The PDK used here is ASAP7 with modified .lib files: the timing, capacitance and power values were changed, while the .lef, .gds and wire RC files are unchanged. All results below are for the modified .lib, and differ from what the original PDK gives.

===== src/rtl/seg7_decoder_if.sv =====
// Output bus of the 7-segment receive decoder: decoded digit, status flags and valid/ready handshake.
// SEG7_DECODER_ERRCNT_EN adds the err_count field.
interface seg7_decoder_if;
  logic [3:0] digit;
  logic       blank;
  logic       err;
  logic       out_valid;
  logic       out_ready;
  logic       overrun;
`ifdef SEG7_DECODER_ERRCNT_EN
  logic [7:0] err_count;
`endif

  modport master (
    input  out_ready,
    output digit, blank, err, out_valid, overrun
`ifdef SEG7_DECODER_ERRCNT_EN
    , output err_count
`endif
  );

  modport slave (
    output out_ready,
    input  digit, blank, err, out_valid, overrun
`ifdef SEG7_DECODER_ERRCNT_EN
    , input err_count
`endif
  );
endinterface


===== src/rtl/seg7_decoder.sv =====
// Receive-side 7-segment decoder: synchronizes active-low segment lines, waits for a stable
// pattern and delivers the hex digit over valid/ready. SEG7_DECODER_ERRCNT_EN adds err_count.
module seg7_decoder #(
  parameter int unsigned STABLE_CYCLES = 1024,
  parameter int unsigned CNT_W         = 16
) (
  input  logic        clk,
  input  logic        rst,
  input  logic [6:0]  seg_in,
  seg7_decoder_if.master out_if
);

  localparam logic [6:0]       BLANK_CODE = 7'h7F;
  localparam logic [CNT_W-1:0] CNT_MAX    = CNT_W'(STABLE_CYCLES);
  localparam logic [CNT_W-1:0] CNT_LAST   = CNT_W'(STABLE_CYCLES - 1);
  // Entry n (bits 7n+6:7n) is the active-low pattern for hex digit n.
  localparam logic [111:0] CODE_TABLE = {
    7'h38, 7'h30, 7'h42, 7'h31, 7'h60, 7'h08, 7'h04, 7'h00,
    7'h0F, 7'h20, 7'h24, 7'h4C, 7'h06, 7'h12, 7'h4F, 7'h01
  };

  logic [6:0]       sync1_q, sync2_q;
  logic [6:0]       cand_q, cand_d;
  logic [6:0]       last_q, last_d;
  logic [CNT_W-1:0] cnt_q, cnt_d;
  logic [3:0]       digit_q, digit_d;
  logic             blank_q, blank_d;
  logic             err_q, err_d;
  logic             valid_q, valid_d;
  logic             overrun_q, overrun_d;

  logic [15:0] code_hit;
  logic [3:0]  dec_digit;
  logic        dec_legal;
  logic        dec_blank;
  logic        accept;

  genvar gi;
  generate
    for (gi = 0; gi < 16; gi++) begin : g_match
      assign code_hit[gi] = (cand_q == CODE_TABLE[gi*7 +: 7]);
    end
  endgenerate

  always_comb begin
    dec_digit = 4'd0;
    for (int i = 0; i < 16; i++) begin
      if (code_hit[i]) dec_digit = 4'(i);
    end
    dec_legal = |code_hit;
    dec_blank = (cand_q == BLANK_CODE);
  end

  // Acceptance fires only on the single cycle the counter reaches saturation.
  assign accept = (sync2_q == cand_q) && (cnt_q == CNT_LAST) && (cand_q != last_q);

  always_comb begin
    cand_d    = cand_q;
    cnt_d     = cnt_q;
    last_d    = last_q;
    digit_d   = digit_q;
    blank_d   = blank_q;
    err_d     = err_q;
    valid_d   = valid_q;
    overrun_d = overrun_q;

    if (sync2_q != cand_q) begin
      cand_d = sync2_q;
      cnt_d  = '0;
    end else if (cnt_q < CNT_MAX) begin
      cnt_d = cnt_q + CNT_W'(1);
    end

    if (accept) begin
      last_d  = cand_q;
      valid_d = 1'b1;
      digit_d = dec_legal ? dec_digit : 4'd0;
      blank_d = dec_blank;
      err_d   = !dec_legal && !dec_blank;
      if (valid_q && !out_if.out_ready) overrun_d = 1'b1;
    end else if (valid_q && out_if.out_ready) begin
      valid_d = 1'b0;
    end
  end

  always_ff @(posedge clk or posedge rst) begin
    if (rst) begin
      sync1_q   <= BLANK_CODE;
      sync2_q   <= BLANK_CODE;
      cand_q    <= BLANK_CODE;
      last_q    <= BLANK_CODE;
      cnt_q     <= '0;
      digit_q   <= 4'd0;
      blank_q   <= 1'b0;
      err_q     <= 1'b0;
      valid_q   <= 1'b0;
      overrun_q <= 1'b0;
    end else begin
      sync1_q   <= seg_in;
      sync2_q   <= sync1_q;
      cand_q    <= cand_d;
      last_q    <= last_d;
      cnt_q     <= cnt_d;
      digit_q   <= digit_d;
      blank_q   <= blank_d;
      err_q     <= err_d;
      valid_q   <= valid_d;
      overrun_q <= overrun_d;
    end
  end

`ifdef SEG7_DECODER_ERRCNT_EN
  logic [7:0] err_cnt_q, err_cnt_d;

  always_comb begin
    err_cnt_d = err_cnt_q;
    if (accept && !dec_legal && !dec_blank && (err_cnt_q != 8'hFF))
      err_cnt_d = err_cnt_q + 8'd1;
  end

  always_ff @(posedge clk or posedge rst) begin
    if (rst) err_cnt_q <= 8'd0;
    else     err_cnt_q <= err_cnt_d;
  end

  assign out_if.err_count = err_cnt_q;
`endif

  assign out_if.digit     = digit_q;
  assign out_if.blank     = blank_q;
  assign out_if.err       = err_q;
  assign out_if.out_valid = valid_q;
  assign out_if.overrun   = overrun_q;

endmodule


===== src/flat_wrapper.sv =====
// flat-port wrapper written by rule: the top's interface ports become plain ports
module seg7_decoder_flat 
#(
  parameter int unsigned STABLE_CYCLES = 1024,
  parameter int unsigned CNT_W         = 16
)
  (clk, rst, seg_in, out_if_out_ready, out_if_digit, out_if_blank, out_if_err, out_if_out_valid, out_if_overrun);
  seg7_decoder_if out_if_i ();
  input  logic clk;
  input  logic rst;
  input  logic [6:0] seg_in;
  input wire logic [$bits(out_if_i.out_ready)-1:0] out_if_out_ready;
  output wire logic [$bits(out_if_i.digit)-1:0] out_if_digit;
  output wire logic [$bits(out_if_i.blank)-1:0] out_if_blank;
  output wire logic [$bits(out_if_i.err)-1:0] out_if_err;
  output wire logic [$bits(out_if_i.out_valid)-1:0] out_if_out_valid;
  output wire logic [$bits(out_if_i.overrun)-1:0] out_if_overrun;
  assign out_if_i.out_ready = out_if_out_ready;
  assign out_if_digit = out_if_i.digit;
  assign out_if_blank = out_if_i.blank;
  assign out_if_err = out_if_i.err;
  assign out_if_out_valid = out_if_i.out_valid;
  assign out_if_overrun = out_if_i.overrun;
  seg7_decoder #(.STABLE_CYCLES(STABLE_CYCLES), .CNT_W(CNT_W)) u_core (.clk(clk), .rst(rst), .seg_in(seg_in), .out_if(out_if_i));
endmodule

===== config.mk =====
export PLATFORM = asap7
export DESIGN_NAME = seg7_decoder_flat
export DESIGN_NICKNAME = d
export VERILOG_FILES = /design/src/rtl/seg7_decoder_if.sv /design/src/rtl/seg7_decoder.sv /design/src/flat_wrapper.sv
export SDC_FILE = /design/constraint.sdc
export NUM_CORES = 1
export LEC_CHECK = 0
export BUFFER_PORTS_ARGS = -buffer_cell BUFx2_ASAP7_75t_R
export CELL_PAD_IN_SITES_DETAIL_PLACEMENT = 0
export CELL_PAD_IN_SITES_GLOBAL_PLACEMENT = 1
export CORE_MARGIN = 2
export CORE_UTILIZATION = 43
export CORNER = TC
export DETAILED_ROUTE_END_ITERATION = 7
export PLACE_DENSITY_LB_ADDON = 0.1
export SLEW_MARGIN = 20
export SYNTH_ARGS = -nofsm -noshare
export SYNTH_HDL_FRONTEND = slang
export SYNTH_SLANG_ARGS = --single-unit
export TC_NLDM_LIB_FILES = /design/modified/asap7sc7p5t_AO_RVT_TT_nldm_211120.lib /design/modified/asap7sc7p5t_INVBUF_RVT_TT_nldm_220122.lib /design/modified/asap7sc7p5t_OA_RVT_TT_nldm_211120.lib /design/modified/asap7sc7p5t_SIMPLE_RVT_TT_nldm_211120.lib /design/modified/asap7sc7p5t_SEQ_RVT_TT_nldm_220123.lib

===== constraint.sdc =====
# times in ps, capacitances in fF
create_clock -name clk -period 610 [get_ports clk]
set_clock_uncertainty 15 [all_clocks]
set_input_delay 91.5 -clock clk [delete_from_list [all_inputs] [get_ports clk]]
set_output_delay 91.5 -clock clk [all_outputs]
set_load 1 [all_outputs]

===== asap7_excerpts/config.mk =====
# From asap7/config.mk (excerpt)
# A value set with ?= is a default, which the design's own settings replace.
export DONT_USE_CELLS          = *x1p*_ASAP7* *xp*_ASAP7*
export DONT_USE_CELLS          += SDF* ICG*
export IO_PLACER_H             ?= M4
export IO_PLACER_V             ?= M5
export PLACE_DENSITY ?= 0.60
export MIN_ROUTING_LAYER       ?= M2
export MIN_CLK_ROUTING_LAYER   ?= M4
export MAX_ROUTING_LAYER       ?= M7

===== asap7_excerpts/tech.lef =====
# From asap7/lef/asap7_tech_1x_201209.lef (excerpt)
LAYER M2
  TYPE ROUTING ;
  DIRECTION HORIZONTAL ;
  WIDTH 0.018 ;
  PITCH 0.045 0.036 ;
END M2
LAYER M3
  TYPE ROUTING ;
  DIRECTION VERTICAL ;
  PITCH 0.036 ;
  WIDTH 0.018 ;
END M3
LAYER M4
  TYPE ROUTING ;
  DIRECTION HORIZONTAL ;
  PITCH 0.048 ;
  WIDTH 0.024 ;
END M4
LAYER M5
  TYPE ROUTING ;
  DIRECTION VERTICAL ;
  PITCH 0.048 ;
  WIDTH 0.024 ;
END M5
LAYER M6
  TYPE ROUTING ;
  DIRECTION HORIZONTAL ;
  PITCH 0.064 ;
  WIDTH 0.032 ;
END M6
LAYER M7
  TYPE ROUTING ;
  DIRECTION VERTICAL ;
  PITCH 0.064 ;
  WIDTH 0.032 ;
  TYPE ROUTING ;
  DIRECTION VERTICAL ;
END M7
# From asap7/lef/asap7sc7p5t_28_R_1x_220121a.lef (excerpt)
SITE asap7sc7p5t
  CLASS CORE ;
  SIZE 0.054 BY 0.270 ;
END asap7sc7p5t

===== asap7_excerpts/setRC.tcl =====
# From asap7/setRC.tcl (excerpt)
# kohm/um and fF/um, for estimates until the routed wires are extracted.
set_layer_rc -layer M2 -resistance 4.62311E-02 -capacitance 1.84542E-01
set_layer_rc -layer M3 -resistance 3.63251E-02 -capacitance 1.53955E-01
set_layer_rc -layer M4 -resistance 2.03083E-02 -capacitance 1.89434E-01
set_layer_rc -layer M5 -resistance 1.93005E-02 -capacitance 1.71593E-01
set_layer_rc -layer M6 -resistance 1.18619E-02 -capacitance 1.76146E-01
set_layer_rc -layer M7 -resistance 1.25311E-02 -capacitance 1.47030E-01
set_wire_rc -signal -resistance 3.23151E-02 -capacitance 1.73323E-01
set_wire_rc -clock -resistance 5.13971E-02 -capacitance 1.44549E-01

===== asap7_excerpts/modified/cells.lib =====
/* modified .lib: these are not the original PDK's values */
/* An excerpt, not the whole library; the values are the modified ones that the flow read. It holds,
   for a selection of cell families, the type with the most instances after synthesis of the first
   run. It also covers part of the worst setup path after synthesis of the first run. Delay tables
   are given for some arcs of that path, cut to the rows and columns near its slews and loads. Of an
   arc's conditions, only those that set its delay on the path are kept. Further tables are
   examples, with their first few index points only. Units and nominal conditions, the same in each
   file, are given once. Other cells, attributes and tables are omitted. */
/* /design/modified/asap7sc7p5t_AO_RVT_TT_nldm_211120.lib (modified) */
library (asap7sc7p5t_AO_RVT_TT_nldm_211120) {
  delay_model : table_lookup;
  capacitive_load_unit (1,ff);
  leakage_power_unit : "1pW";
  time_unit : "1ps";
  voltage_unit : "1V";
  input_threshold_pct_fall : 50;
  input_threshold_pct_rise : 50;
  nom_voltage : 0.7;
  output_threshold_pct_fall : 50;
  output_threshold_pct_rise : 50;
  slew_lower_threshold_pct_fall : 10;
  slew_lower_threshold_pct_rise : 10;
  slew_upper_threshold_pct_fall : 90;
  slew_upper_threshold_pct_rise : 90;
  lu_table_template (delay_template_7x7_x1) {
    variable_1 : input_net_transition;
    variable_2 : total_output_net_capacitance;
  }
  cell (AO21x1_ASAP7_75t_R) {
    area : 0.08748;
    leakage_power () {
      value : 66.7332;
    }
    pin (Y) {
      direction : output;
      function : "(A1 * A2) + (B)";
      max_capacitance : 46.08;
      timing () {
        related_pin : "A1";
        timing_sense : positive_unate;
        timing_type : combinational;
        cell_rise (delay_template_7x7_x1) {
          index_1 ("5, 10, 20");
          index_2 ("0.72, 1.44, 2.88");
          values ( \
            "11.9482, 14.2934, 18.5547", \
            "12.7422, 15.0862, 19.3436", \
            "14.2005, 16.547, 20.8131" \
          );
        }
      }
    }
    pin (A1) {
      direction : input;
      capacitance : 0.400338;
      rise_capacitance : 0.400338;
      fall_capacitance : 0.394185;
    }
    pin (A2) {
      direction : input;
      capacitance : 0.410414;
      rise_capacitance : 0.410414;
      fall_capacitance : 0.410119;
    }
    pin (B) {
      direction : input;
      capacitance : 0.410931;
      rise_capacitance : 0.406447;
      fall_capacitance : 0.410931;
    }
  }
}
/* /design/modified/asap7sc7p5t_INVBUF_RVT_TT_nldm_220122.lib (modified) */
library (asap7sc7p5t_INVBUF_RVT_TT_nldm_211120) {
  lu_table_template (delay_template_7x7_x1) {
    variable_1 : input_net_transition;
    variable_2 : total_output_net_capacitance;
  }
  power_lut_template (power_template_7x7_x1) {
    variable_1 : input_transition_time;
    variable_2 : total_output_net_capacitance;
  }
  cell (BUFx2_ASAP7_75t_R) {
    area : 0.0729;
    leakage_power () {
      value : 110.505;
    }
    pin (Y) {
      direction : output;
      function : "A";
      max_capacitance : 92.16;
    }
    pin (A) {
      direction : input;
      capacitance : 0.539622;
      rise_capacitance : 0.539622;
      fall_capacitance : 0.539572;
    }
  }
  cell (BUFx6f_ASAP7_75t_R) {
    area : 0.1458;
    pin (Y) {
      direction : output;
      function : "A";
      max_capacitance : 184.32;
      timing () {
        related_pin : "A";
        timing_sense : positive_unate;
        timing_type : combinational;
        cell_rise (delay_template_7x7_x1) {
          index_1 ("10, 20, 40");
          index_2 ("2.88, 5.76, 11.52");
          values ( \
            "13.9569, 16.0109, 19.6307", \
            "16.7667, 18.8124, 22.4171", \
            "21.0038, 23.1121, 26.7565" \
          );
        }
      }
    }
    pin (A) {
      direction : input;
      capacitance : 1.2149;
      rise_capacitance : 1.21371;
      fall_capacitance : 1.2149;
    }
  }
  cell (INVx1_ASAP7_75t_R) {
    area : 0.04374;
    leakage_power () {
      value : 51.6704;
    }
    pin (Y) {
      direction : output;
      function : "!A";
      max_capacitance : 46.08;
      timing () {
        related_pin : "A";
        timing_sense : negative_unate;
        timing_type : combinational;
        cell_rise (delay_template_7x7_x1) {
          index_1 ("5, 10");
          index_2 ("0.72, 1.44");
          values ( \
            "5.87108, 8.36506", \
            "7.39446, 9.87351" \
          );
        }
      }
      internal_power () {
        related_pin : "A";
        rise_power (power_template_7x7_x1) {
          index_1 ("5, 10");
          index_2 ("0.72, 1.44, 2.88");
          values ( \
            "0.0984766, 0.101053, 0.102794", \
            "0.094152, 0.0965828, 0.0973272" \
          );
        }
      }
    }
    pin (A) {
      direction : input;
      capacitance : 0.607529;
      rise_capacitance : 0.607529;
      fall_capacitance : 0.607254;
    }
  }
}
/* /design/modified/asap7sc7p5t_OA_RVT_TT_nldm_211120.lib (modified) */
library (asap7sc7p5t_OA_RVT_TT_nldm_211120) {
  lu_table_template (delay_template_7x7_x1) {
    variable_1 : input_net_transition;
    variable_2 : total_output_net_capacitance;
  }
  cell (OA21x2_ASAP7_75t_R) {
    area : 0.10206;
    leakage_power () {
      value : 140.479;
    }
    pin (Y) {
      direction : output;
      function : "(A1 * B) + (A2 * B)";
      max_capacitance : 92.16;
      timing () {
        related_pin : "B";
        timing_sense : positive_unate;
        timing_type : combinational;
        when : "(A1 * !A2)";
        cell_rise (delay_template_7x7_x1) {
          index_1 ("5, 10");
          index_2 ("1.44, 2.88");
          values ( \
            "16.3446, 19.1029", \
            "17.2077, 19.9647" \
          );
        }
      }
    }
    pin (A1) {
      direction : input;
      capacitance : 0.565778;
      rise_capacitance : 0.558088;
      fall_capacitance : 0.565778;
    }
    pin (A2) {
      direction : input;
      capacitance : 0.596589;
      rise_capacitance : 0.595602;
      fall_capacitance : 0.596589;
    }
    pin (B) {
      direction : input;
      capacitance : 0.584107;
      rise_capacitance : 0.584107;
      fall_capacitance : 0.576413;
    }
  }
}
/* /design/modified/asap7sc7p5t_SIMPLE_RVT_TT_nldm_211120.lib (modified) */
library (asap7sc7p5t_SIMPLE_RVT_TT_nldm_211120) {
  lu_table_template (delay_template_7x7_x1) {
    variable_1 : input_net_transition;
    variable_2 : total_output_net_capacitance;
  }
  power_lut_template (power_template_7x7_x1) {
    variable_1 : input_transition_time;
    variable_2 : total_output_net_capacitance;
  }
  cell (AND3x1_ASAP7_75t_R) {
    area : 0.08748;
    leakage_power () {
      value : 77.5852;
    }
    pin (Y) {
      direction : output;
      function : "(A * B * C)";
      max_capacitance : 46.08;
    }
    pin (A) {
      direction : input;
      capacitance : 0.465906;
      rise_capacitance : 0.465391;
      fall_capacitance : 0.465906;
    }
    pin (B) {
      direction : input;
      capacitance : 0.436882;
      rise_capacitance : 0.436882;
      fall_capacitance : 0.42747;
    }
    pin (C) {
      direction : input;
      capacitance : 0.436309;
      rise_capacitance : 0.436309;
      fall_capacitance : 0.426029;
    }
  }
  cell (AND4x1_ASAP7_75t_R) {
    area : 0.10206;
    pin (Y) {
      direction : output;
      function : "(A * B * C * D)";
      max_capacitance : 46.08;
      timing () {
        related_pin : "D";
        timing_sense : positive_unate;
        timing_type : combinational;
        cell_rise (delay_template_7x7_x1) {
          index_1 ("5, 10, 20, 40");
          index_2 ("0.72, 1.44");
          values ( \
            "25.1503, 28.6867", \
            "25.9224, 29.4584", \
            "27.2471, 30.7773", \
            "29.4578, 33.0347" \
          );
        }
      }
    }
    pin (A) {
      direction : input;
      capacitance : 0.46975;
      rise_capacitance : 0.468836;
      fall_capacitance : 0.46975;
    }
    pin (B) {
      direction : input;
      capacitance : 0.436492;
      rise_capacitance : 0.436492;
      fall_capacitance : 0.427524;
    }
    pin (C) {
      direction : input;
      capacitance : 0.43395;
      rise_capacitance : 0.43395;
      fall_capacitance : 0.423511;
    }
    pin (D) {
      direction : input;
      capacitance : 0.448545;
      rise_capacitance : 0.448545;
      fall_capacitance : 0.438294;
    }
  }
  cell (NAND2x1_ASAP7_75t_R) {
    area : 0.08748;
    leakage_power () {
      value : 48.3548;
    }
    pin (Y) {
      direction : output;
      function : "(!A) + (!B)";
      max_capacitance : 46.08;
      timing () {
        related_pin : "A";
        timing_sense : negative_unate;
        timing_type : combinational;
        cell_rise (delay_template_7x7_x1) {
          index_1 ("5, 10, 20");
          index_2 ("0.72, 1.44, 2.88");
          values ( \
            "5.49986, 7.07089, 10.1351", \
            "6.40902, 8.03162, 11.0856", \
            "8.34787, 9.93989, 13.0317" \
          );
        }
      }
    }
    pin (A) {
      direction : input;
      capacitance : 0.821852;
      rise_capacitance : 0.821852;
      fall_capacitance : 0.791796;
    }
    pin (B) {
      direction : input;
      capacitance : 0.821975;
      rise_capacitance : 0.82074;
      fall_capacitance : 0.821975;
    }
  }
  cell (NOR2x1_ASAP7_75t_R) {
    area : 0.08748;
    leakage_power () {
      value : 43.4933;
    }
    pin (Y) {
      direction : output;
      function : "(!A * !B)";
      max_capacitance : 46.08;
      timing () {
        related_pin : "A";
        timing_sense : negative_unate;
        timing_type : combinational;
        cell_rise (delay_template_7x7_x1) {
          index_1 ("5, 10, 20");
          index_2 ("0.72, 1.44");
          values ( \
            "4.93795, 6.43068", \
            "5.73794, 7.24246", \
            "7.00809, 8.68223" \
          );
        }
      }
    }
    pin (A) {
      direction : input;
      capacitance : 1.02139;
      rise_capacitance : 0.983018;
      fall_capacitance : 1.02139;
    }
    pin (B) {
      direction : input;
      capacitance : 1.03752;
      rise_capacitance : 1.03752;
      fall_capacitance : 1.035;
    }
  }
  cell (OR4x1_ASAP7_75t_R) {
    area : 0.10206;
    leakage_power () {
      value : 63.0671;
    }
    pin (Y) {
      direction : output;
      function : "(A) + (B) + (C) + (D)";
      max_capacitance : 46.08;
    }
    pin (A) {
      direction : input;
      capacitance : 0.447131;
      rise_capacitance : 0.447131;
      fall_capacitance : 0.444373;
    }
    pin (B) {
      direction : input;
      capacitance : 0.413891;
      rise_capacitance : 0.405806;
      fall_capacitance : 0.413891;
    }
    pin (C) {
      direction : input;
      capacitance : 0.410833;
      rise_capacitance : 0.402772;
      fall_capacitance : 0.410833;
    }
    pin (D) {
      direction : input;
      capacitance : 0.425424;
      rise_capacitance : 0.416094;
      fall_capacitance : 0.425424;
    }
  }
  cell (OR4x2_ASAP7_75t_R) {
    area : 0.11664;
    pin (Y) {
      direction : output;
      function : "(A) + (B) + (C) + (D)";
      max_capacitance : 92.16;
      timing () {
        related_pin : "B";
        timing_sense : positive_unate;
        timing_type : combinational;
        cell_rise (delay_template_7x7_x1) {
          index_1 ("5, 10");
          index_2 ("1.44, 2.88, 5.76");
          values ( \
            "7.818, 9.41388, 12.3394", \
            "8.69696, 10.2918, 13.2205" \
          );
        }
      }
    }
    pin (A) {
      direction : input;
      capacitance : 0.445689;
      rise_capacitance : 0.445689;
      fall_capacitance : 0.444928;
    }
    pin (B) {
      direction : input;
      capacitance : 0.413683;
      rise_capacitance : 0.404893;
      fall_capacitance : 0.413683;
    }
    pin (C) {
      direction : input;
      capacitance : 0.411243;
      rise_capacitance : 0.402709;
      fall_capacitance : 0.411243;
    }
    pin (D) {
      direction : input;
      capacitance : 0.424303;
      rise_capacitance : 0.415076;
      fall_capacitance : 0.424303;
    }
  }
  cell (TIEHIx1_ASAP7_75t_R) {
    area : 0.04374;
    leakage_power () {
      value : 0.622551;
    }
    pin (H) {
      direction : output;
      function : "1";
    }
  }
  cell (XNOR2x1_ASAP7_75t_R) {
    area : 0.17496;
    pin (Y) {
      direction : output;
      function : "(A * B) + (!A * !B)";
      max_capacitance : 46.08;
      timing () {
        related_pin : "A";
        timing_sense : positive_unate;
        timing_type : combinational;
        when : "B";
        cell_rise (delay_template_7x7_x1) {
          index_1 ("10, 20");
          index_2 ("0.72, 1.44");
          values ( \
            "14.5407, 15.9991", \
            "16.7385, 18.1896" \
          );
        }
      }
    }
    pin (A) {
      direction : input;
      capacitance : 1.58034;
      rise_capacitance : 1.54581;
      fall_capacitance : 1.58034;
    }
    pin (B) {
      direction : input;
      capacitance : 1.577;
      rise_capacitance : 1.56566;
      fall_capacitance : 1.577;
    }
  }
  cell (XOR2x2_ASAP7_75t_R) {
    area : 0.16038;
    leakage_power () {
      value : 244.081;
    }
    pin (Y) {
      direction : output;
      function : "(A * !B) + (!A * B)";
      max_capacitance : 92.16;
      internal_power () {
        related_pin : "B";
        when : "!A";
        rise_power (power_template_7x7_x1) {
          index_1 ("5, 10");
          index_2 ("1.44, 2.88");
          values ( \
            "0.20004, 0.206296", \
            "0.197209, 0.20381" \
          );
        }
      }
    }
    pin (A) {
      direction : input;
      capacitance : 0.95767;
      rise_capacitance : 0.872713;
      fall_capacitance : 0.95767;
    }
    pin (B) {
      direction : input;
      capacitance : 1.01091;
      rise_capacitance : 1.01091;
      fall_capacitance : 1.00291;
    }
  }
}
/* /design/modified/asap7sc7p5t_SEQ_RVT_TT_nldm_220123.lib (modified) */
library (asap7sc7p5t_SEQ_RVT_TT_nldm_220123) {
  lu_table_template (delay_template_7x7) {
    variable_1 : input_net_transition;
    variable_2 : total_output_net_capacitance;
  }
  power_lut_template (passive_power_template_7x1) {
    variable_1 : input_transition_time;
  }
  cell (DFFASRHQNx1_ASAP7_75t_R) {
    area : 0.37908;
    leakage_power () {
      value : 326.067;
    }
    pin (QN) {
      direction : output;
      function : "IQN";
      max_capacitance : 46.08;
      timing () {
        related_pin : "CLK";
        timing_sense : non_unate;
        timing_type : rising_edge;
        cell_rise (delay_template_7x7) {
          index_1 ("5, 10");
          index_2 ("0.72, 1.44");
          values ( \
            "34.8745, 38.4014", \
            "36.0473, 39.573" \
          );
        }
      }
    }
    pin (CLK) {
      direction : input;
      capacitance : 0.356432;
      rise_capacitance : 0.356432;
      fall_capacitance : 0.355044;
      internal_power () {
        when : "(!D * !RESETN * !SETN * !QN)";
        rise_power (passive_power_template_7x1) {
          index_1 ("5, 10, 20");
          values ( \
            "0.205601, 0.203363, 0.199606" \
          );
        }
      }
    }
    pin (D) {
      direction : input;
      capacitance : 0.432493;
      rise_capacitance : 0.432493;
      fall_capacitance : 0.430241;
    }
    pin (RESETN) {
      direction : input;
      capacitance : 0.569638;
      rise_capacitance : 0.569638;
      fall_capacitance : 0.567739;
    }
    pin (SETN) {
      direction : input;
      capacitance : 0.831176;
      rise_capacitance : 0.829475;
      fall_capacitance : 0.831176;
    }
    ff (IQN,IQNN) {
      clear : "!SETN";
      clocked_on : "CLK";
      next_state : "!D";
      preset : "!RESETN";
    }
  }
}

Results with the modified .lib:
# [Word level (Yosys, flattened, before mapping)]
# Index checks and enable logic that the tools add are counted.
[op_classes] addsub=1 magnitude_cmp=1 eq_ne=20 n_mux=20 reduce_logical=13
[op_table] op="$mux W4" count=9
[op_table] op="$eq A7 B6 Y1 const B" count=5
[op_table] op="$eq A7 B7 Y1 const B" count=5
[op_table] op="$mux W16" count=2
[op_table] op="$add A16 B1 Y16 const B" count=1
[op_table] op="$eq A16 B10 Y1 const B" count=1
[op_table] op="$lt A16 B11 Y1 const B" count=1
[op_table] op="$reduce_or A16 Y1" count=1
[op_table] op="$eq A7 B3 Y1 const B" count=2
[op_table] op="$eq A7 B4 Y1 const B" count=2
[op_table] op="$ne A7 B7 Y1" count=2
[op_table] op="$mux W3" count=4
[op_table] op="$eq A7 B1 Y1 const B" count=1
[op_table] op="$eq A7 B5 Y1 const B" count=1
[op_table] op="$eq A7 B7 Y1" count=1
[op_table] op="$logic_not A7 Y1" count=1
[op_table] op="$logic_and A1 B1 Y1" count=5
[op_table] op="$mux W2" count=2
[op_table] op="$reduce_bool A2 Y1" count=2
[op_table] op="$logic_not A1 Y1" count=3
[op_table] op="$mux W1" count=3
[op_table] op="$reduce_and A2 Y1" count=1
[word_totals] reg_bits=52 input_bits=10 output_inout_bits=8 elab_cells=65

# [Logic depth before layout (Yosys ltp)]
# Gate-level depths: netlist of the first run.
[logic_depth] word_depth=17 depth_mapped=8 depth_no_buf=5

# [Least setup slack after synthesis of the first run]
# No wires, ideal clock.
[synth_path] path_type="reg-to-reg" startpoint="register u_core.cand_q[0]" endpoint="register u_core.last_q[0]" setup_ps=12.5 arrival_ps=177.1 required_ps=582.5 setup_slack_ps=405.4 stages_incl_launch_ff=9 n_path_buf=3 synth_period_minus_slack_ps=204.6 cell_sequence="DFFASRHQNx1 BUFx6f XNOR2x1 AND4x1 AND4x1 BUFx6f BUFx6f OR4x2 OA21x2"
[synth_via] elab_chain_cells=3 word_cells_on_any_way=4 cone_classes="2 x eq/ne; 2 x reduce/logical"
[synth_rtl] item="start: declaration" line="seg7_decoder.sv:23" source="logic [6:0] cand_q, cand_d;"
[synth_rtl] item="start signal: assignment" line="seg7_decoder.sv:101" source="cand_q <= cand_d;"
[synth_rtl] item="$eq A7 B7 Y1" line="seg7_decoder.sv:55" source="assign accept = (sync2_q == cand_q) && (cnt_q == CNT_LAST) && (cand_q != last_q);"
[synth_rtl] item="$logic_and A1 B1 Y1 (2 in a row)" line="seg7_decoder.sv:55"
[synth_rtl] item="end signal: assignment" line="seg7_decoder.sv:102" source="last_q <= last_d;"
[synth_rtl] item="end: declaration" line="seg7_decoder.sv:24" source="logic [6:0] last_q, last_d;"
# Several ways; a longest one is shown, not always the timed one.
# A chain may end at the register's enable or synchronous reset.

# [Worst setup path after layout of the first run]
[layout_path] startpoint="register u_core.cand_q[4]" endpoint="register u_core.err_q, in the netlist u_core.out_if.err"
[layout_via] elab_chain_cells=4 word_cells_on_any_way=25 cone_classes="18 x eq/ne; 7 x reduce/logical"
[layout_rtl] item="$eq A7 B1 Y1, or another cell as far along" line="seg7_decoder.sv:41" source="assign code_hit[gi] = (cand_q == CODE_TABLE[gi*7 +: 7]);"
[layout_rtl] item="$reduce_or A16 Y1" line="seg7_decoder.sv:50" source="dec_legal = |code_hit;"
[layout_rtl] item="$logic_not A1 Y1" line="seg7_decoder.sv:79" source="err_d = !dec_legal && !dec_blank;"
[layout_rtl] item="$logic_and A1 B1 Y1" line="seg7_decoder.sv:79"
[layout_rtl] item="end signal: assignment" line="seg7_decoder.sv:106" source="err_q <= err_d;"
[layout_rtl] item="end: declaration" line="seg7_decoder.sv:28" source="logic err_q, err_d;"
# Several ways; a longest one is shown, not always the timed one.

# [The excerpt's cells in the synthesized netlist of the first run]
[synth_cell_usage] cell_type="DFFASRHQNx1" count=52 area_um2=19.712
[synth_cell_usage] cell_type="INVx1" count=39 area_um2=1.706
[synth_cell_usage] cell_type="OR4x1" count=14 area_um2=1.429
[synth_cell_usage] cell_type="NAND2x1" count=12 area_um2=1.050
[synth_cell_usage] cell_type="OA21x2" count=11 area_um2=1.123
[synth_cell_usage] cell_type="XOR2x2" count=10 area_um2=1.604
[synth_cell_usage] cell_type="AND3x1" count=9 area_um2=0.787
[synth_cell_usage] cell_type="BUFx2" count=9 area_um2=0.656
[synth_cell_usage] cell_type="NOR2x1" count=8 area_um2=0.700
[synth_cell_usage] cell_type="AND4x1" count=7 area_um2=0.714
[synth_cell_usage] cell_type="OR4x2" count=6 area_um2=0.700
[synth_cell_usage] cell_type="BUFx6f" count=5 area_um2=0.729
[synth_cell_usage] cell_type="AO21x1" count=5 area_um2=0.437
[synth_cell_usage] cell_type="XNOR2x1" count=1 area_um2=0.175
[synth_cell_usage] cell_type="TIEHIx1" count=1 area_um2=0.044
[synth_cell_usage] cell_type="other types (17)" count=52 area_um2=7.013
[synth_cell_usage] cell_type="total" count=241 area_um2=38.579

# [Cell delays on the worst setup path before layout of the first run]
# No wires, ideal clock.
[synth_path_start] path_type="reg-to-reg" launch_clk_at_ps=0.0
[synth_arcs] cell_type="DFFASRHQNx1" pins="CLK->QN" edges="rise->rise" input_transition_ps=0.0 output_load_fF=1.21 cell_delay_ps=36.1
[synth_arcs] cell_type="BUFx6f" pins="A->Y" edges="rise->rise" input_transition_ps=16.4 output_load_fF=6.49 cell_delay_ps=18.2
[synth_arcs] cell_type="XNOR2x1" pins="A->Y" edges="rise->rise" input_transition_ps=11.8 output_load_fF=0.43 cell_delay_ps=14.4
[synth_arcs] cell_type="AND4x1" pins="C->Y" edges="rise->rise" input_transition_ps=10.2 output_load_fF=0.45 cell_delay_ps=24.3
[synth_arcs] cell_type="AND4x1" pins="D->Y" edges="rise->rise" input_transition_ps=10.5 output_load_fF=1.21 cell_delay_ps=28.4
[synth_arcs] cell_type="BUFx6f" pins="A->Y" edges="rise->rise" input_transition_ps=16.1 output_load_fF=6.08 cell_delay_ps=17.9
[synth_arcs] cell_type="BUFx6f" pins="A->Y" edges="rise->rise" input_transition_ps=11.3 output_load_fF=5.05 cell_delay_ps=15.9
[synth_arcs] cell_type="OR4x2" pins="B->Y" edges="rise->rise" input_transition_ps=10.0 output_load_fF=0.58 cell_delay_ps=7.7
[synth_arcs] cell_type="OA21x2" pins="B->Y" edges="rise->rise" input_transition_ps=3.4 output_load_fF=0.43 cell_delay_ps=14.1
[synth_capture] arrival_ps=177.1 required_ps=582.5 setup_slack_ps=405.4

Results with the modified .lib:
==> results_dict.tcl, run 1 <==
set metrics [dict create \
    cts_max_level 2 \
    synthSimpleGateAreaFrac 0.200 \
    antenna_left 0 \
    grt.m2_usage 0.0876 \
    routed-wl-m4_um 34 \
    post-cts-setup-buffers 0 \
    wl_um 587 \
    tightest_slew_ps 140 \
    hold_slack_ps 13.2 \
    synth_fa_ha_area_frac 0 \
    die_w_um 13.5 \
    cts_buffers 5 \
    wl_m2_um 243 \
    status "finished, final reports clean" \
    ys_seq_area_frac 0.511 \
    fin_util 0.503 \
    fmax_mhz 3800 \
    clockRootBuffer "BUFx2" \
    hpwl_um 417 \
    initial_core_util 0.447 \
    critPathKind "register to register" \
    area_delta_synth_final_pct 12.4 \
    critical_path_required_ps 633 \
    drv_slew 0 \
    rows 34 \
    max-slew-margin-rel 0.562 \
    synth_area_um2 38.6 \
    num_vias 2226 \
    fin_cells 369 \
    fp.dieH_um 13.5 \
    cts.path.max_buffers 2 \
    drive_gt1_frac 0.262 \
    synthArstFlopShare 1.00 \
    core_area_um2 86.3 \
    syn_avg_cell_area_um2 0.160 \
    dr.first_iter.drc_count 51 \
    dieArea_um2 181 \
    grt_pass1_vias 2070 \
    grt_max_degree 53 \
    p_per_area_nw_per_um2 2790 \
    crit_top_cell "AND4x1" \
    drc 0 \
    gp_congestion 0.541 \
    synth_comb_area_leader "simple AND/OR/NAND/NOR gates" \
    grt_use_m3 0.0830 \
    layout_common_cells "DFFASRHQNx1 (52), TIEHIx1 (52), INVx1 (39)" \
    setup-violations-final 0 \
    dr_wl_m3_um 294 \
    tns_ps 0 \
    synth_compound_area_frac 0.117 \
    port_buffers 17 \
    critPathMaxFanout 14 \
    post-route-period-util 0.432 \
    grt_pass1_wl_um 969 \
    cp.arrival_ps 286 \
    ys_warn_count 1 \
    grt_busiest_layer "M2" \
    clk_latency_ps 47 \
    cap_violations 0 \
    min_period_ps 263 \
    power_mw 0.121 \
    synthFlopType "DFFASRHQNx1" \
    slowest_delay_ps 73 \
    wire_per_inst_um 1.59 \
    clk_pin_slew_ps 32 \
    cts_tree "built" \
    worst_setup_path_start_kind "register" \
    cts_hold_buf 0 \
    first_pass_iters 3 \
    hold_violations 0 \
    p_leak_nw 24.3 \
    postSynthCellCount 241 \
    synth-xor-area-share 0.0794 \
    end_kind "register" \
    peakVddDrop_mv 1.22 \
    grt_setup_unrepaired "false" \
    dpl.cell_count 361 \
    antennaDiodeCount 0 \
    holdCritPathClass "register to register" \
    m4_usage 0.0151 \
    num-fill-cells 455 \
    vias_per_cell 6.03 \
    synth_seq_cells 52 \
    ys_types 32 \
    clock-sinks 52 \
    overflow 0 \
    critical-path-slowest-cell "DFFASRHQNx1" \
    io_pins 18 \
    nets 310 \
    gr-usage-all-layers 0.0405 \
    cp_cell_sequence "XNOR2x2 > AND4x1 > AND4x1 > OA31x2 > AO31x2" \
    postCtsResizedCells 0 \
]
==> stage by stage <==
stage,area [um^2],setup WS (ps)
final,43.4,347
after global routing,43.4,340
after CTS,43.4,346
after detailed placement,42.3,349
after global placement,42.3,350
after floorplan,40.8,354
==> final timing paths <==
kind	slack (ps)	startpoint	depth (start not counted)	to
min reg2reg	13	u_core.sync1_q[0]	1	u_core.sync2_q[0]
max reg2reg	347	u_core.cand_q[4]	5	u_core.out_if.err
min	13	u_core.sync1_q[0]	1	u_core.sync2_q[0]
max in group asynchronous	449	rst	3	u_core.last_q[5]
min in group asynchronous	76	rst	3	u_core.cnt_q[13]
max	347	u_core.cand_q[4]	5	u_core.out_if.err
==> metal layers <==
layer  vias to the layer above  share of wire
M7                           -              0
M2                        1282           0.41
M6                           0              0
M3                          62           0.50
M4                          12          0.058
M5                           0          0.022
M1                         870              -
==> sequential cells by signal, indices dropped and copies added (netlist names), 4 cells and up <==
name / flops
u_core.cand_q: 7
u_core.sync2_q: 7
u_core.cnt_q: 16
u_core.out_if.digit: 4
u_core.sync1_q: 7
u_core.last_q: 7
==> kinds of logic (layout without fill, tap and decap cells) <==
family	count (synthesis)	after routing
other	1	52
AND/OR/NAND/NOR	77	77
buffers and inverters	56	65
flip-flops	52	52
AO/OA/AOI/OAI	36	36
XOR/XNOR	19	19
==> report_power, final <==
| part | switching (mW) | internal (mW) | leakage (nW) |
|---|---|---|---|
| Combinational | 0.00652 | 0.00535 | 13.9 |
| Sequential | 0.00342 | 0.0506 | 9.18 |
| Clock | 0.0269 | 0.0281 | 1.16 |
| Total | 0.0369 | 0.0840 | 24.3 |
==> synth_stat cells, types with 6 or more instances <==
cell type	n	area (um^2)
AND3x1	9	0.787
OR4x2	6	0.700
DFFASRHQNx1	52	19.7
XOR2x2	10	1.60
OR3x1	7	0.612
BUFx2	9	0.656
OA21x2	11	1.12
OAI21x1	6	0.700
XNOR2x2	8	1.28
OR4x1	14	1.43
NOR2x1	8	0.700
INVx1	39	1.71
AND4x1	7	0.714
NAND2x1	12	1.05
==> final cells by class <==
type	count	area (um^2)	share of cell area
Multi-Input combinational cell	132	15.3	0.353
Tap cell	68	1.98	0.0457
Clock buffer	8	1.08	0.0249
Timing Repair Buffer	18	1.33	0.0306
Tie cell	52	2.27	0.0524
Sequential cell	52	19.7	0.454
Inverter	39	1.71	0.0393
==> critical path: cells and delay by family (launching register included) <==
family	cells	cell delay [ps]
flip-flops	1	73
XOR/XNOR	1	27
AND/OR/NAND/NOR	2	86
AO/OA/AOI/OAI	2	52
Note: power is estimated with default switching activity, not from simulation.
==> run 2, diff against run 1 <==
Settings changed: ABC_AREA set to 1.
Clock period 610 ps to 260 ps, I/O delays scaled along.
Results with the modified .lib:
==> results_dict.tcl, run 2 <==
set metrics [dict create \
    post-route-period-util 0.784 \
    critPathKind "register to register" \
    initial_core_util 0.442 \
    cap_violations 0 \
    switchingPower_mw 0.103 \
    dr_wl_m3_um 296 \
    cp_cell_sequence "XNOR2x1 > NAND2x1 > NOR2x2 > NAND2x2 > NOR2x1 > NAND3x2 > NAND2x1 > NAND2x1" \
    vias_per_cell 5.26 \
    fp.dieH_um 13.9 \
    synthFlopType "DFFASRHQNx1" \
    grt_pass1_wl_um 1060 \
    p_per_area_nw_per_um2 6410 \
    wl_m2_um 273 \
    synthSimpleGateAreaFrac 0.365 \
    pwr-share-seq 0.391 \
    routed-wl-m4_um 39 \
    fmax_mhz 4900 \
    antenna_left 0 \
    port_buffers 17 \
    drive_gt1_frac 0.195 \
    r2r_cells 8 \
    clk_pin_slew_ps 39 \
    hold_violations 0 \
    ys_warn_count 1 \
    switching_share 0.320 \
    dieArea_um2 193 \
    core_area_um2 95.5 \
    post-cts-setup-buffers 0 \
    hpwl_um 466 \
    comb_power_share 0.125 \
    min_from "out_if_out_ready" \
    dpl_cell_area_um2 46.9 \
    p_clk_frac 0.484 \
    clockRootBuffer "BUFx2" \
    rows 36 \
    hold_depth 6 \
    drv_slew 0 \
    critical-path-slowest-cell "DFFASRHQNx1" \
    hold_end "u_core.out_if.overrun" \
    intPower_mw 0.219 \
    crit_top_cell "NAND2x1" \
    critical_path_required_ps 281 \
    regToRegSetupSlack_ps 56 \
    grt_pass1_vias 2243 \
    synth.top_cell.area_share 0.467 \
    final_common_cell "NAND2x1" \
    grt_max_degree 53 \
    io_pins 18 \
    status "finished, final reports clean" \
    wire_per_inst_um 1.35 \
    syn_avg_cell_area_um2 0.144 \
    tns_ps 0 \
    synthTopCellsByCount "NAND2x1 (85), DFFASRHQNx1 (52), INVx1 (42), NOR2x1 (38), OR3x1 (8)" \
    regMostFlops "u_core.cnt_q" \
    min_period_ps 204 \
    synthTopCellsByArea "DFFASRHQNx1 (47%), NAND2x1 (18%), NOR2x1 (7.9%)" \
    wl_um 619 \
    setup-violations-final 0 \
    tightest_slew_ps 91.7 \
    slowest_delay_ps 70 \
    critPathMaxFanout 13 \
    grt_setup_unrepaired "false" \
    postSynthCellCount 293 \
    p_leak_nw 26.0 \
    layout_common_cells "NAND2x1 (85), DFFASRHQNx1 (52), TIEHIx1 (52)" \
    drc 0 \
    clock-sinks 52 \
    cts.path.max_buffers 2 \
    synth_fa_ha_area_frac 0 \
    antennaDiodeCount 0 \
    die_w_um 13.9 \
    ys_types 30 \
    cts_max_level 2 \
    max-slew-margin-rel 0.713 \
    peakVddDrop_mv 2.39 \
    clk_latency_ps 49 \
    synth_compound_area_frac 0.0294 \
    synth_seq_cells 52 \
    holdCritPathClass "primary input to register" \
    num_vias 2402 \
    end_kind "register" \
    gp_congestion 0.542 \
    gr-usage-all-layers 0.0412 \
    r2r_start "u_core.cand_q[4]" \
    first_pass_iters 3 \
    reg2reg_to "u_core.last_q[5]" \
    overflow 0 \
    cp.arrival_ps 225 \
    area_delta_synth_final_pct 19.0 \
    worst_setup_path_start_kind "register" \
    nets 394 \
    yosysMostFrequentCell "NAND2x1" \
    num-fill-cells 521 \
    largest_reg_flops 16 \
    cts_tree "built" \
    synth_top_area_cell "DFFASRHQNx1" \
    ys_seq_area_frac 0.467 \
    dr.first_iter.drc_count 23 \
    design_area_um2 50.2 \
    cts_buffers 5 \
    synth-xor-area-share 0.0663 \
    synthArstFlopShare 1.00 \
    synth_area_um2 42.2 \
    synth_comb_area_leader "simple AND/OR/NAND/NOR gates" \
]
[run 2: cell types whose count changed in the layout (fill, tap and decap cells not counted), sizes merged, moves of 8 or more]
cell | previous run | this run
NAND2 | 12 | 86
NOR2 | 8 | 40
BUF | 26 | 49
OR4 | 20 | 4
OA21 | 11 | 1
AND4 | 8 | 0
[run 2: metal layers]
layer / share of wire / global-route usage
M5: 0.015 / 0.00936
M3: 0.48 / 0.0800
M4: 0.063 / 0.0167
M7: 0 / 0
M6: 0 / 0
M2: 0.44 / 0.0951
[run 2: what timing repair did]
action                    in CTS  in global routing
gates resized for setup        0                  0
hold buffers                  21                  3
hold endpoints to repair       9                  8
[run 2: metrics by stage]
stage | instances | power (mW) | hold WS (ps) | utilization | setup WS, ps
after floorplan | 344 | 0.162 | 16.5 | - | 56.1
after global placement | 425 | 0.165 | 17.0 | 0.491 | 67.5
after detailed placement | 425 | 0.166 | 17.4 | 0.491 | 64.2
after CTS | 454 | 0.326 | 0.605 | 0.524 | 57.2
after global routing | 457 | 0.338 | 7.13 | 0.526 | 46.3
final | 457 | 0.322 | 10.8 | 0.526 | 56.1
[run 2: area by class of cell]
type,instances,area (um^2),share of cell area
clock buffer,7,1.24,0.0247
clock inverter,1,0.321,0.00638
inverter,45,2.03,0.0403
multi-input combinational,186,19.4,0.387
sequential,52,19.7,0.392
tap,72,2.10,0.0418
tie,52,2.27,0.0453
timing repair buffer,42,3.13,0.0624
[run 2: worst max-delay path by stage]
stage / cells after the start / to / start
finish: 8 / u_core.last_q[5] / u_core.cand_q[4]
global route: 8 / u_core.last_q[5] / u_core.cand_q[4]
CTS: 8 / u_core.last_q[5] / u_core.cand_q[4]
detailed placement: 8 / u_core.out_if.err / u_core.cand_q[4]
global placement: 8 / u_core.out_if.err / u_core.cand_q[4]
floorplan: 1 / u_core.cand_q[0] / rst
[run 2: power by group through the flow]
stage / sequential [mW] / clock, mW / combinational (mW)
final: 0.126 / 0.156 / 0.0403
after global routing: 0.126 / 0.168 / 0.0431
after CTS: 0.126 / 0.160 / 0.0398
after detailed placement: 0.130 / 0 / 0.0352
after global placement: 0.130 / 0 / 0.0351
after floorplan: 0.127 / 0 / 0.0343
[run 2: worst max-delay path: cells and delay by family (launching register included)]
family	cells	cell delay, ps
xor+xnor	1	23
simple gates	7	77
flops	1	70
[run 2: kinds of logic after synthesis]
group,count (synthesis)
and+or+nand+nor,158
buffers and inverters,54
DFF,52
xor gates and xnor gates,17
AOI/OAI and AO/OA,11
other,1
==> run 3, diff against run 2 <==
Clock period 260 ps to 190 ps, I/O delays scaled along.
Results with the modified .lib:
==> results_dict.tcl, run 3 (synthesis results as in run 2) <==
set metrics [dict create \
    grt_pass1_wl_um 1120 \
    cts.path.max_buffers 2 \
    worst_setup_path_start_kind "register" \
    vias_per_cell 5.25 \
    regMostFlops "u_core.cnt_q" \
    setup-violations-final 0 \
    cp_cell_sequence "XOR2x1 > NOR3x2 > NAND2x2 > NOR2x1 > NAND3x2 > NAND2x1 > NAND2x1" \
    cts_tree "built" \
    post-place-ws_ps 9.68 \
    routed-wl-m4_um 43 \
    cp.arrival_ps 203 \
    critPathKind "register to register" \
    p_per_area_nw_per_um2 7150 \
    regToRegSetupSlack_ps 8 \
    io_pins 18 \
    hold_violations 0 \
    setup_slack_ps 7.81 \
    grt_pass1_vias 2361 \
    layout_common_cells "NAND2x1 (85), DFFASRHQNx1 (52), TIEHIx1 (52)" \
    clockRootBuffer "BUFx2" \
    cts_buffers 5 \
    end_kind "register" \
    antenna_left 0 \
    cap_violations 0 \
    wl_m2_um 271 \
    critical_path_required_ps 210 \
    num-fill-cells 533 \
    overflow 0 \
    fmax_mhz 5490 \
    wl_um 646 \
    clk_pin_slew_ps 38 \
    hpwl_um 470 \
    area_delta_synth_final_pct 19.1 \
    crit_top_cell "NAND2x1" \
    port_buffers 17 \
    gp_congestion 0.541 \
    nets 405 \
    clk_latency_ps 48 \
    r2r_cells 7 \
    reg2reg_to "u_core.last_q[3]" \
    dr_wl_m3_um 321 \
    p_leak_nw 26.0 \
    critPathMaxFanout 10 \
    core_area_um2 95.5 \
    rows 36 \
    seq_area_um2 19.7 \
    drv_slew 0 \
    first_pass_iters 3 \
    num_vias 2455 \
    antennaDiodeCount 0 \
    die_w_um 13.9 \
    largest_reg_flops 16 \
    drive_gt1_frac 0.220 \
    dr.first_iter.drc_count 53 \
    peakVddDrop_mv 3.16 \
    postCtsResizedCells 0 \
    fp.dieH_um 13.9 \
    tns_ps 0 \
    max-slew-margin-rel 0.766 \
    post-route-period-util 0.959 \
    holdCritPathClass "primary input to asynchronous set/reset pin" \
    grt_max_degree 53 \
    multiInputGateArea_um2 19.4 \
    tightest_slew_ps 75.0 \
    gr-usage-all-layers 0.0435 \
    dieArea_um2 193 \
    critical-path-slowest-cell "DFFASRHQNx1" \
    drc 0 \
    cts_max_level 2 \
    final_common_cell "NAND2x1" \
    initial_core_util 0.442 \
    power_mw 0.360 \
    min_period_ps 182 \
    slowest_delay_ps 61 \
    wire_per_inst_um 1.38 \
    status "finished, final reports clean" \
    hold_slack_ps 3.45 \
    grt_setup_unrepaired "false" \
    r2r_start "u_core.cand_q[6]" \
    clock-sinks 52 \
]
==> run 3: cell count changes in the layout (fill, tap and decap cells not counted), sizes merged <==
cell     before  now
BUF          49   58
CKINVDC       1    0
INV          45   48
==> run 3: metal layers <==
layer  share of wire  vias up  global-route usage
M1                 -     1009                   -
M2              0.42     1354              0.0992
M3              0.50       81              0.0886
M4             0.067       11              0.0144
M5             0.014        0             0.00915
M6                 0        0                   0
M7                 0        -                   0
==> run 3: through the flow <==
step | cells | instance area (um^2) | util
after global routing | 468 | 50.3 | 0.526
final | 468 | 50.3 | 0.526
after CTS | 465 | 50.0 | 0.524
after detailed placement | 432 | 47.6 | 0.498
after floorplan | 344 | 44.5 | -
after global placement | 432 | 47.6 | 0.498
==> run 3: layout make-up <==
class                           instances  share of cell area
Multi-Input combinational cell        186               0.386
Tap cell                               72              0.0418
Clock buffer                            5             0.00725
Tie cell                               52              0.0452
Clock inverter                          3             0.00551
Inverter                               45              0.0406
Timing Repair Buffer                   53              0.0812
Sequential cell                        52               0.392
==> run 3: worst max-delay path, delay by kind of cell, from the launching register on <==
| kind | cells | cell delay, ps |
|---|---|---|
| simple gates | 6 | 66 |
| xor+xnor | 1 | 25 |
| flops | 1 | 61 |
==> run 3: worst max-delay path by stage <==
stage / endpoint / slack, ps / start / cells past startpoint
CTS: u_core.last_q[3] / 3 / u_core.cand_q[5] / 7
global placement: u_core.last_q[0] / 10 / u_core.cand_q[5] / 7
finish: u_core.last_q[3] / 8 / u_core.cand_q[6] / 7
floorplan: u_core.out_if.err / 24 / u_core.cand_q[1] / 8
detailed placement: u_core.out_if.err / 10 / u_core.cand_q[5] / 7
global route: u_core.out_if.digit[1] / 0.2 / u_core.cand_q[6] / 7
==> run 3: power by group <==
group	leakage (nW)	internal, mW	switching (mW)
combinational	16.2	0.0248	0.0374
clock	0.612	0.0301	0.0977
sequential	9.25	0.164	0.00610
total	26.0	0.218	0.141
==> run 3: timing repair <==
action / CTS / global route
hold buffers: 25 / 0
endpoints found under the setup margin: 0 / 9
setup buffers: 0 / 3
hold endpoints to repair: 61 / 0
